--- src/rtl/sr595_frame_receiver.sv ---
// Receive side of a 74HC595 SCLK/DATA/LATCH link: oversamples the pins with clk and
// rebuilds the latched word of a NUM_ICS-deep 595 chain, flagging bad-length frames.
module sr595_frame_receiver #(
  parameter int NUM_ICS     = 2,
  parameter int SYNC_STAGES = 2
) (
  input  logic                   clk,
  input  logic                   rst_n,
  input  logic                   sclk_i,
  input  logic                   data_i,
  input  logic                   latch_i,
  output logic [8*NUM_ICS-1:0]   word_o,
  output logic                   word_valid_o,
  output logic                   frame_err_o,
  output logic [15:0]            frame_cnt_o,
  output logic                   busy_o
);

  localparam int W  = 8 * NUM_ICS;
  localparam int CW = $clog2(W + 2);

  localparam logic [CW-1:0] CNT_FULL = CW'(W);
  localparam logic [CW-1:0] CNT_SAT  = CW'(W + 1);

  typedef enum logic {
    IDLE,
    SHIFT
  } state_t;

  state_t state_q, state_d;

  logic [SYNC_STAGES-1:0] sclk_sync, data_sync, latch_sync;
  logic                   sclk_hist, latch_hist;
  logic                   sclk_rise_q, latch_rise_q;
  logic                   data_d;
  logic [W-1:0]           shreg;
  logic [CW-1:0]          bit_cnt;

  // Equal-depth synchronizers keep data aligned with sclk; the edge pulses and the
  // matching data sample are registered once more so all three stay in lock-step.
  // NOTE: synchronizer and history flops are reset too, so a pin that is already high
  // when reset releases is seen as a fresh rising edge rather than silently ignored.
  always_ff @(posedge clk) begin
    if (!rst_n) begin
      sclk_sync    <= '0;
      data_sync    <= '0;
      latch_sync   <= '0;
      sclk_hist    <= 1'b0;
      latch_hist   <= 1'b0;
      sclk_rise_q  <= 1'b0;
      latch_rise_q <= 1'b0;
      data_d       <= 1'b0;
    end else begin
      // NOTE: non-blocking assignments let every stage of the chain sample the value
      // its predecessor held before this edge; blocking would collapse the chain.
      sclk_sync    <= {sclk_sync[SYNC_STAGES-2:0], sclk_i};
      data_sync    <= {data_sync[SYNC_STAGES-2:0], data_i};
      latch_sync   <= {latch_sync[SYNC_STAGES-2:0], latch_i};
      sclk_hist    <= sclk_sync[SYNC_STAGES-1];
      latch_hist   <= latch_sync[SYNC_STAGES-1];
      sclk_rise_q  <= sclk_sync[SYNC_STAGES-1] & ~sclk_hist;
      latch_rise_q <= latch_sync[SYNC_STAGES-1] & ~latch_hist;
      data_d       <= data_sync[SYNC_STAGES-1];
    end
  end

  always_ff @(posedge clk) begin
    if (!rst_n) begin
      state_q <= IDLE;
    end else begin
      state_q <= state_d;
    end
  end

  // A shift edge always leaves us in SHIFT, even when it coincides with a latch.
  always_comb begin
    // NOTE: default first so every path assigns state_d and no latch is inferred.
    state_d = state_q;
    if (sclk_rise_q) begin
      state_d = SHIFT;
    end else if (latch_rise_q) begin
      state_d = IDLE;
    end
  end

  always_comb begin
    busy_o = (state_q == SHIFT);
  end

  // Latch samples shreg before any coincident shift, like a 595 with tied clocks;
  // shreg itself is never cleared by a latch.
  always_ff @(posedge clk) begin
    if (!rst_n) begin
      shreg        <= '0;
      bit_cnt      <= '0;
      word_o       <= '0;
      word_valid_o <= 1'b0;
      frame_err_o  <= 1'b0;
      frame_cnt_o  <= '0;
    end else begin
      word_valid_o <= 1'b0;
      frame_err_o  <= 1'b0;

      if (latch_rise_q) begin
        word_o       <= shreg;
        word_valid_o <= 1'b1;
        if (bit_cnt == CNT_FULL) begin
          frame_cnt_o <= frame_cnt_o + 16'd1;
        end else begin
          frame_err_o <= 1'b1;
        end
      end

      if (sclk_rise_q) begin
        shreg <= {shreg[W-2:0], data_d};
        if (latch_rise_q) begin
          bit_cnt <= CW'(1);
        end else if (bit_cnt != CNT_SAT) begin
          bit_cnt <= bit_cnt + CW'(1);
        end
      end else if (latch_rise_q) begin
        bit_cnt <= '0;
      end
    end
  end

endmodule

--- config.mk ---
export PLATFORM = ihp-sg13g2
export DESIGN_NAME = sr595_frame_receiver
export DESIGN_NICKNAME = d
export VERILOG_FILES = /design/src/rtl/sr595_frame_receiver.sv
export SDC_FILE = /design/constraint.sdc
export NUM_CORES = 1
export LEC_CHECK = 0
export BUFFER_PORTS_ARGS = -buffer_cell sg13g2_buf_2
export CAP_MARGIN = 40
export CORE_ASPECT_RATIO = 2
export CORE_UTILIZATION = 55
export DETAILED_ROUTE_END_ITERATION = 10
export GPL_TIMING_DRIVEN = 0
export PLACE_DENSITY = 0.84
export SETUP_SLACK_MARGIN = 0.3
export SLEW_MARGIN = 10
export SYNTH_ARGS = -nofsm -noshare
export SYNTH_HDL_FRONTEND = slang
export SYNTH_SLANG_ARGS = --single-unit
--- constraint.sdc ---
create_clock -name clk -period 3.1 [get_ports clk]
set_clock_uncertainty 0.05 [all_clocks]
set_input_delay 0.62 -clock clk [delete_from_list [all_inputs] [get_ports clk]]
set_output_delay 0.62 -clock clk [all_outputs]
set_load 0.005 [all_outputs]
--- ihp-sg13g2_excerpts/config.mk ---
# Some lines of ihp-sg13g2/config.mk
# The design's config.mk overrides what is set with ?=.
export DONT_USE_CELLS += \
sg13g2_lgcp_1 \
sg13g2_sighold \
sg13g2_slgcp_1 \
sg13g2_dfrbp_2
export IO_PLACER_V ?= Metal2
export IO_PLACER_H ?= Metal3
export MIN_ROUTING_LAYER    ?= Metal2
export MAX_ROUTING_LAYER    ?= Metal5
--- ihp-sg13g2_excerpts/tech.lef ---
# Some lines of ihp-sg13g2/lef/sg13g2_tech.lef
LAYER Metal1
  TYPE ROUTING ;
  DIRECTION HORIZONTAL ;
  PITCH 0.42 ;
  WIDTH 0.16 ;
END Metal1
LAYER Metal2
  TYPE ROUTING ;
  DIRECTION VERTICAL ;
  PITCH 0.48 ;
  WIDTH 0.20 ;
END Metal2
LAYER Metal3
  TYPE ROUTING ;
  DIRECTION HORIZONTAL ;
  PITCH 0.42 ;
  WIDTH 0.20 ;
END Metal3
LAYER Metal4
  TYPE ROUTING ;
  DIRECTION VERTICAL ;
  PITCH 0.48 ;
  WIDTH 0.20 ;
END Metal4
LAYER Metal5
  TYPE ROUTING ;
  DIRECTION HORIZONTAL ;
  PITCH 0.42 ;
  WIDTH 0.20 ;
END Metal5
# Some lines of ihp-sg13g2/lef/sg13g2_stdcell.lef
SITE CoreSite
  CLASS CORE ;
  SIZE 0.48 BY 3.78 ;
END CoreSite
--- ihp-sg13g2_excerpts/setRC.tcl ---
# Some lines of ihp-sg13g2/setRC.tcl
# Resistance in kohm and capacitance in pF, per um of wire. Final timing uses extracted values instead.
set_layer_rc -layer Metal2 -resistance 2.53519E-03 -capacitance 1.69121E-04
set_layer_rc -layer Metal3 -resistance 1.54329E-03 -capacitance 1.82832E-04
set_layer_rc -layer Metal4 -resistance 6.31424E-04 -capacitance 1.66454E-04
set_layer_rc -layer Metal5 -resistance 6.84051E-04 -capacitance 8.57431E-05
set_wire_rc -signal -resistance 2.07259E-03 -capacitance 1.73072E-04
set_wire_rc -clock -resistance 2.48603E-03 -capacitance 1.44812E-04
--- ihp-sg13g2_excerpts/cells.lib ---
/* An excerpt, not the whole library; the values are those that the flow read. It holds, for a
   selection of cell families, the type with the most total area after synthesis of run 1. It also
   covers part of the worst setup path after synthesis of run 1. Some of that path's arcs have their
   delay table, in full. Other cells, attributes and tables are omitted. */
/* ihp-sg13g2/lib/sg13g2_stdcell_typ_1p20V_25C.lib */
library (sg13g2_stdcell_typ_1p20V_25C) {
  delay_model : table_lookup;
  capacitive_load_unit (1,pf);
  leakage_power_unit : "1pW";
  time_unit : "1ns";
  voltage_unit : "1V";
  nom_temperature : 25;
  nom_voltage : 1.2;
  operating_conditions (sg13g2_stdcell_typ_1p20V_25C) {
    process : 1;
    temperature : 25;
    voltage : 1.2;
  }
  lu_table_template (TIMING_DELAY_7x7ds1) {
    variable_1 : input_net_transition;
    variable_2 : total_output_net_capacitance;
  }
  cell (sg13g2_a21oi_1) {
    area : 9.072;
    cell_leakage_power : 114.477;
    pin (Y) {
      direction : "output";
      function : "!((A1*A2)+B1)";
      max_capacitance : 0.3;
    }
    pin (A1) {
      direction : "input";
      capacitance : 0.00301392;
    }
    pin (A2) {
      direction : "input";
      capacitance : 0.00304949;
    }
    pin (B1) {
      direction : "input";
      capacitance : 0.00287829;
    }
  }
  cell (sg13g2_buf_1) {
    area : 7.2576;
    pin (X) {
      direction : "output";
      function : "A";
      max_capacitance : 0.3;
      timing () {
        related_pin : "A";
        timing_sense : positive_unate;
        timing_type : combinational;
        cell_rise (TIMING_DELAY_7x7ds1) {
          index_1 ("0.0186, 0.0966, 0.174, 0.3294, 0.6408, 1.263, 2.5074");
          index_2 ("0.001, 0.0234, 0.039, 0.0648, 0.108, 0.18, 0.3");
          values ( \
            "0.0497009, 0.115315, 0.158891, 0.230819, 0.350969, 0.551218, 0.884669", \
            "0.0829743, 0.149228, 0.192875, 0.26469, 0.385024, 0.585176, 0.91895", \
            "0.103788, 0.170779, 0.214343, 0.286279, 0.406452, 0.606907, 0.940268", \
            "0.132908, 0.202704, 0.246186, 0.317797, 0.437829, 0.63809, 0.971759", \
            "0.172056, 0.249008, 0.292117, 0.363637, 0.483223, 0.683356, 1.01661", \
            "0.224761, 0.315172, 0.358203, 0.429152, 0.5489, 0.747993, 1.08054", \
            "0.295565, 0.406667, 0.45348, 0.525325, 0.64542, 0.845755, 1.1786" \
          );
        }
      }
    }
    pin (A) {
      direction : "input";
      capacitance : 0.00226339;
    }
  }
  cell (sg13g2_dfrbpq_1) {
    area : 48.9888;
    cell_leakage_power : 510.516;
    pin (Q) {
      direction : "output";
      function : "IQ";
      max_capacitance : 0.3;
    }
    pin (CLK) {
      direction : "input";
      capacitance : 0.00276968;
    }
    pin (D) {
      direction : "input";
      capacitance : 0.00141962;
    }
    pin (RESET_B) {
      direction : "input";
      capacitance : 0.00508666;
    }
    ff (IQ,IQN) {
      clear : "RESET_B'";
      clocked_on : "CLK";
      next_state : "D";
    }
  }
  cell (sg13g2_nand2_1) {
    area : 7.2576;
    cell_leakage_power : 81.2456;
    pin (Y) {
      direction : "output";
      function : "!(A*B)";
      max_capacitance : 0.3;
      timing () {
        related_pin : "B";
        timing_sense : negative_unate;
        timing_type : combinational;
        cell_fall (TIMING_DELAY_7x7ds1) {
          index_1 ("0.0186, 0.0966, 0.174, 0.3294, 0.6408, 1.263, 2.5074");
          index_2 ("0.001, 0.0234, 0.039, 0.0648, 0.108, 0.18, 0.3");
          values ( \
            "0.0350609, 0.128175, 0.191859, 0.297118, 0.473446, 0.766725, 1.25585", \
            "0.0596944, 0.16506, 0.229528, 0.335047, 0.5114, 0.805367, 1.2942", \
            "0.0739712, 0.196359, 0.264002, 0.370969, 0.547623, 0.84148, 1.33094", \
            "0.0923331, 0.247586, 0.323694, 0.43819, 0.618674, 0.913244, 1.40263", \
            "0.116725, 0.327295, 0.421046, 0.55329, 0.750662, 1.05624, 1.54838", \
            "0.151386, 0.445147, 0.56843, 0.735453, 0.970356, 1.31214, 1.83084", \
            "0.202186, 0.606791, 0.781096, 1.00635, 1.30755, 1.72415, 2.31785" \
          );
        }
      }
    }
    pin (A) {
      direction : "input";
      capacitance : 0.00288593;
    }
    pin (B) {
      direction : "input";
      capacitance : 0.00297812;
    }
  }
}
# Yosys cells after proc, flatten, opt, wreduce, memory -nomap -nowiden
# Index checks and enable logic that the tools add are counted.
# Widths: inputs -> output; s select.
totals:
  elab_cells: 36
  register_bits: 67
  out_inout_bits: 35
  input_bits: 5
op_classes:
  n_reduce_logical: 5
  n_eq_ne: 2
  n_addsub: 2
  n_bitwise: 4
  mux: 8
ops:
  columns: ["op", "n"]
  rows:
  - ["$mux 5", 4]
  - ["$add 16x1->16 const B", 1]
  - ["$reduce_and 2->1", 3]
  - ["$add 5x1->5 const B", 1]
  - ["$eq 5x5->1 const B", 1]
  - ["$ne 5x5->1 const B", 1]
  - ["$mux 1", 4]
  - ["$reduce_bool 2->1", 2]
  - ["$and 1x1->1", 2]
  - ["$not 1->1", 2]

# Longest topological paths before layout
# Gate-level depths: netlist of run 1.
depth:
  ltp_word: 4
  ltp_mapped: 6
  mapped_depth_nobuf: 4

# Worst setup path before layout of run 1
# No wires, ideal clock.
synth_timing:
  path_kind: "input -> register"
  startpoint: "input rst_n"
  endpoint: "register bit_cnt[1]"
  arrival_time_ns: 1.086
  required_time_ns: 2.924
  setup_ns: 0.126
  path_buffers: 2
  setup_slack_ns: 1.838
  cell_stages: 4
  path_cell_list: "buf_1 buf_1 nand2_1 a21oi_1"
synth_lines:
  columns: ["element", "line_no", "rtl"]
  rows:
  - ["from (decl)", "8", "input logic rst_n,"]
  - ["to (signal assigned)", "119", "bit_cnt <= bit_cnt + CW'(1);"]
  - ["to (decl)", "37", "logic [CW-1:0] bit_cnt;"]

# Cells and area after synthesis of run 1, for the excerpt's cell types
synth_cells_by_type:
  columns: ["cell", "n", "total_area_um2"]
  rows:
  - ["dfrbpq_1", 67, 3282.2]
  - ["nand2_1", 54, 391.9]
  - ["a21oi_1", 37, 335.7]
  - ["buf_1", 13, 94.3]
  - ["types not in the excerpt (25)", 126, 1304.6]
  - ["all cells", 297, 5408.7]

# Worst setup path after synthesis of run 1, arc by arc
# No wires, ideal clock.
synth_launch:
  path_kind: "input -> register"
  port_arrival_ns: 0.6200
synth_path_arcs:
  columns: ["cell", "arc", "edges", "in_slew_ns", "load_pF", "cell_delay_ns"]
  rows:
  - ["buf_1", "A to X", "rise to rise", 0.0000, 0.0256, 0.1134]
  - ["buf_1", "A to X", "rise to rise", 0.1124, 0.0268, 0.1630]
  - ["nand2_1", "B to Y", "rise to fall", 0.1176, 0.0118, 0.1166]
  - ["a21oi_1", "B1 to Y", "fall to rise", 0.0939, 0.0014, 0.0731]
synth_path_end:
  arrival_time_ns: 1.0861
  required_time_ns: 2.9239
  setup_slack_ns: 1.8378

==> impl_metrics.json, run 1 <==
{
  "ys.flop_type": "dfrbpq_1",
  "hpwl_mm": 7.35,
  "dr.pass1.iters": 4,
  "hp-class": "reg2reg",
  "ir_drop_v": 0.00260,
  "syn_inst": 297,
  "reg2reg_to": "word_o[13]",
  "synthTopCellsByCount": "dfrbpq_1, nand2_1, a21oi_1, and2_1, nor2_1",
  "wl_mm": 9.28,
  "drcViolationCount": 0,
  "wire_per_inst_um": 20.7,
  "cts_num_sinks": 67,
  "slew_headroom_pct": 90.3,
  "finalHoldViolations": 0,
  "ant_nets": 0,
  "stdcell_count": 448,
  "placed_area_um2": 6360,
  "cts-htree-levels": 4,
  "clk_path_buf_depth": 2,
  "worstPathArrival_ns": 1.58,
  "synth_top_area_share_pct": 60.7,
  "grt_max_degree": 17,
  "worstSetupPathType": "reg2reg",
  "cts_buffers": 17,
  "startpoint_type": "flip-flop",
  "reg2reg_slack_ns": 1.67,
  "grt_util_all_layers_pct": 7.68,
  "cts_setup_buffers": 0,
  "rsz0062_at_grt": "no",
  "setup_viol": 0,
  "end_kind": "flip-flop",
  "ys_types": 29,
  "dieArea_um2": 18400,
  "required_ns": 3.25,
  "cts_resized": 0,
  "overflow": 0,
  "synth_seq_area_share_pct": 60.7,
  "finalSetupTns_ns": 0,
  "max_freq_mhz": 699,
  "synthTopCellsByArea": "dfrbpq_1, nand2_1, a21oi_1, and2_1, mux2_1",
  "clk_latency_ns": 0.33,
  "synth_top_cell_by_area": "dfrbpq_1",
  "drv_fanout": 1,
  "p_leak_nw": 199,
  "hold_start": "latch_hist",
  "synthesis.area_um2": 5410,
  "taps": 0,
  "drv_slew": 0,
  "port_buffers": 39,
  "core_um2": 9470,
  "cts_hold_buffers": 0,
  "grt_pass1_wl_mm": 15.0,
  "grt_pass1_vias": 2331,
  "tightestPinTransition_ns": 0.244,
  "cp_max_fo": 8,
  "clk_transition_reported_paths_ns": 0.03,
  "finalCritPeriodShare_pct": 46.1,
  "n_antenna_cell": 0,
  "fin_area_um2": 6820,
  "min_to": "latch_rise_q",
  "synth_area_per_cell_um2": 18.2,
  "cts_tree": "built",
  "io_pins": 40,
  "core.rowCount": 36,
  "final_layout_size_suffix_gt1_share_pct": 14.5,
  "yosysMostFrequentCell": "dfrbpq_1",
  "fp.dieH_um": 175,
  "maxCapViolCount": 0,
  "violations": "fanout limit",
  "drtIter0Drc": 143,
  "antenna_found_initial": 0,
  "gp_congestion": 0.494,
  "vias_per_cell": 5.35,
  "vias": 2395,
  "min_period_ns": 1.43,
  "cts_root_buf": "buf_4",
  "layout-area-overhead-vs-synth_pct": 26.1,
  "ff2ff_path_depth": 8,
  "r2r-start": "latch_rise_q",
  "place_inst": 418,
  "die_w_um": 105,
  "yosys_warnings": 1,
  "outcome": "complete, but fails checks",
  "min_delay_path_depth": 1,
  "p_per_area_nw_per_um2": 273,
  "initial_utilization_pct": 57.1,
  "finalNetCount": 442,
  "synth_seq_cells": 67
}
## cells in the final DEF, fill, tap and decap left out
master	n
nor3_1	3
nor2_1	19
buf_1	29
nor2_2	1
nor2b_1	6
mux2_2	1
and2_1	21
buf_2	40
buf_8	17
buf_4	2
inv_1	19
or2_1	2
tiehi	67
nand3_1	4
nor3_2	2
and4_1	1
nand4_1	8
nand2_1	54
or3_1	4
nand3b_1	1
dfrbpq_1	67
nor4_1	5
mux2_1	10
nand2b_1	17
a21oi_1	37
xor2_1	4
nor2b_2	2
xnor2_1	1
o21ai_1	4
## per-stage QoR
| step | utilization (%) | hold slack (ns) | total power, mW | setup slack [ns] |
|---|---|---|---|---|
| 6_report | 72.0 | 0.184 | 1.86 | 1.67 |
| 5_1_grt | 72.0 | 0.197 | 1.92 | 1.54 |
| 4_1_cts | 72.0 | 0.189 | 1.87 | 1.64 |
| 3_5_place_dp | 67.1 | 0.180 | 1.23 | 1.36 |
| 3_3_place_gp | 65.9 | 0.168 | 1.22 | 1.51 |
| 2_1_floorplan | - | 0.164 | 1.21 | 1.84 |
## worst max path at each step
stage               cells past startpoint          from          to  slack, ns
CTS                                     8  latch_rise_q  word_o[13]       1.64
floorplan                               4         rst_n  bit_cnt[1]       1.84
finish                                  8  latch_rise_q  word_o[13]       1.67
global placement                        5         rst_n  bit_cnt[1]       1.51
detailed placement                      7         rst_n  bit_cnt[1]       1.36
global route                            8  latch_rise_q  word_o[13]       1.54
## critical path: stages (launching register included)
cell and delay [ns]:
dfrbpq_1 0.18, buf_2 0.09, buf_1 0.15, inv_1 0.12, buf_1 0.19, buf_1 0.15
buf_1 0.18, nand2_1 0.10, a21oi_1 0.09
## final cells by class
class                   instances  area (um^2)
fillers                       445         2650
repair buffers                 55          470
inverters                       6         32.7
flip-flops and latches         67         3280
clock buffers                  17          392
multi-input cells             207         1950
clock inverters                13         70.8
tie cells                      67          486
plain buffers                  16          142
## power by group
| part | internal, mW | total (mW) | switching (mW) |
|---|---|---|---|
| combinational | 0.0110 | 0.0386 | 0.0275 |
| clock | 0.401 | 0.643 | 0.242 |
| sequential | 1.18 | 1.18 | 0.00141 |
| total | 1.59 | 1.86 | 0.271 |
## kinds of logic (layout without fill, tap and decap cells)
kind of cell / after synthesis / in the layout / share of synthesized area [%]
xor+xnor: 5 / 5 / 1.34
simple gates: 150 / 150 / 24.0
flops: 67 / 67 / 60.7
other cells: 1 / 67 / 0.134
compound gates: 41 / 41 / 6.88
buf+inv: 22 / 107 / 3.22
mux: 11 / 11 / 3.72
## state kept, by name, summed over array words and instances, names as in the netlist
signal and cells:
bit_cnt 5, busy_o 1, data_d 1, data_sync 2
frame_cnt_o 16, frame_err_o 1, latch_hist 1, latch_rise_q 1
latch_sync 2, sclk_hist 1, sclk_rise_q 1, sclk_sync 2
shreg 16, word_o 16, word_valid_o 1
## per-layer routing
metal / vias up / routed length, um / global-route usage (%)
Metal5: - / 0 / 0
Metal2: 1043 / 5590 / 23.3
Metal3: 80 / 3140 / 8.92
Metal4: 0 / 549 / 0.206
Metal1: 1272 / - / -
Note: power is estimated with default switching activity, not from simulation.
==> inputs of run 2 (changes only) <==
==> constraint.sdc (replaced) <==
create_clock -name clk -period 1.45 [get_ports clk]
set_clock_uncertainty 0.05 [all_clocks]
set_input_delay 0.29 -clock clk [delete_from_list [all_inputs] [get_ports clk]]
set_output_delay 0.29 -clock clk [all_outputs]
set_load 0.005 [all_outputs]
==> run 2 against run 1 <==
  * The flow still finishes with violations (fanout limit)
  * Critical endpoint is now frame_cnt_o[4]
  * Critical path depth decreased by 1
  * Register-to-register slack worse by 1.4 ns
  * Highest routed layer unchanged
  * Via count grew 2.0%
  * Design area rose by 3.6%
  * Setup slack got worse by 1.4 ns
==> impl_metrics.json, run 2 (same netlist as run 1, synthesis figures left out) <==
{
  "outcome": "complete, but fails checks",
  "violations": "fanout limit",
  "finalCritPeriodShare_pct": 81.0,
  "min_period_ns": 1.18,
  "rsz0062_at_grt": "yes",
  "grt_pass1_vias": 2360,
  "finalNetCount": 450,
  "io_pins": 40,
  "vias": 2443,
  "final_common_cell": "tiehi",
  "p_leak_nw": 191,
  "hp-class": "in2reg",
  "wire_per_inst_um": 21.1,
  "cts-htree-levels": 4,
  "hpwl_mm": 7.35,
  "whs_ns": 0.0614,
  "clk_path_buf_depth": 2,
  "cts_tree": "built",
  "dieArea_um2": 18400,
  "layout-area-overhead-vs-synth_pct": 30.6,
  "n_antenna_cell": 0,
  "worstPathArrival_ns": 1.34,
  "ant_nets": 0,
  "metal2Wirelength_mm": 5.87,
  "taps": 0,
  "final_layout_size_suffix_gt1_share_pct": 20.0,
  "gp_congestion": 0.494,
  "place_ws_ns": 0.0161,
  "grt_util_all_layers_pct": 7.73,
  "largest_registers": "frame_cnt_o: 16 flops, shreg: 16 flops, word_o: 16 flops",
  "drv_fanout": 1,
  "core.rowCount": 36,
  "antenna_found_initial": 0,
  "setup_ws_ns": 0.275,
  "core_um2": 9470,
  "fp.dieH_um": 175,
  "ir_drop_v": 0.00554,
  "grt_max_degree": 17,
  "setup_viol": 0,
  "wl_mm": 9.61,
  "required_ns": 1.61,
  "cts_buffers": 17,
  "finalSetupTns_ns": 0,
  "startpoint_type": "flip-flop",
  "slew_headroom_pct": 91.2,
  "place_inst": 418,
  "vias_per_cell": 5.36,
  "end_kind": "flip-flop",
  "tightestPinTransition_ns": 0.221,
  "overflow": 0,
  "cp_max_fo": 8,
  "p_per_area_nw_per_um2": 563,
  "clk_latency_ns": 0.33,
  "cts_num_sinks": 67,
  "max_freq_mhz": 851,
  "maxCapViolCount": 0,
  "drtIter0Drc": 124,
  "clk_transition_reported_paths_ns": 0.03,
  "cts_root_buf": "buf_4",
  "dr.pass1.iters": 4,
  "stdcell_count": 456,
  "drcViolationCount": 0,
  "grt_pass1_wl_mm": 15.2,
  "wl_metal3_mm": 3.17,
  "initial_utilization_pct": 57.1,
  "layout_common_cells": "tiehi, dfrbpq_1, nand2_1",
  "worstSetupPathType": "reg2reg",
  "postLayoutCoreUtil_pct": 74.6,
  "drv_slew": 0,
  "finalHoldViolations": 0,
  "port_buffers": 39,
  "route.metal4.wl_um": 573,
  "die_w_um": 105
}
[run 2: worst paths after layout]
path         depth (start not counted)  slack, ns        from             end
max                                  7       0.27  bit_cnt[4]  frame_cnt_o[4]
min                                  2       0.06      sclk_i    sclk_sync[0]
max reg2reg                          7       0.27  bit_cnt[4]  frame_cnt_o[4]
min reg2reg                          1       0.18  latch_hist    latch_rise_q
[run 2: timing repair]
action / 4_1_cts / 5_1_grt
gates cloned: 0 / 0
setup buffers: 3 / 5
resized for setup: 17 / 15
pin swaps: 1 / 10
hold buffers: 0 / 0
endpoints found under the setup margin: 26 / 35
[run 2: final cells by class]
type | count | area, um^2
Multi-Input combinational cell | 207 | 2010
Inverter | 6 | 34.5
Buffer | 16 | 158
Clock inverter | 13 | 70.8
Timing Repair Buffer | 63 | 621
Clock buffer | 17 | 392
Tie cell | 67 | 486
Fill cell | 416 | 2410
Sequential cell | 67 | 3290
[run 2: where the power goes]
part	switching [mW]	total, mW	internal (mW)
Sequential	0.00298	2.52	2.52
Clock	0.518	1.37	0.857
Combinational	0.0599	0.0868	0.0268
[run 2: through the flow]
step	area, um^2	total power [mW]
6_report	7070	3.98
5_1_grt	7070	4.10
4_1_cts	6910	4.01
3_5_place_dp	6360	2.62
3_3_place_gp	6240	2.61
2_1_floorplan	5890	2.60
[run 2: routing by layer]
metal | GRT usage [%] | vias to the layer above | part of all wire (%)
Metal1 | - | 1291 | -
Metal2 | 23.4 | 1057 | 61
Metal3 | 9.04 | 95 | 33
Metal4 | 0.129 | 0 | 6.0
Metal5 | 0 | - | 0
[run 2: worst max-delay path, stage by stage (launching register included)]
cell	delay [ns]
dfrbpq_2	0.19
nor2b_2	0.12
nand4_1	0.13
buf_4	0.13
buf_8	0.09
buf_16	0.08
nor3_2	0.09
mux2_1	0.18
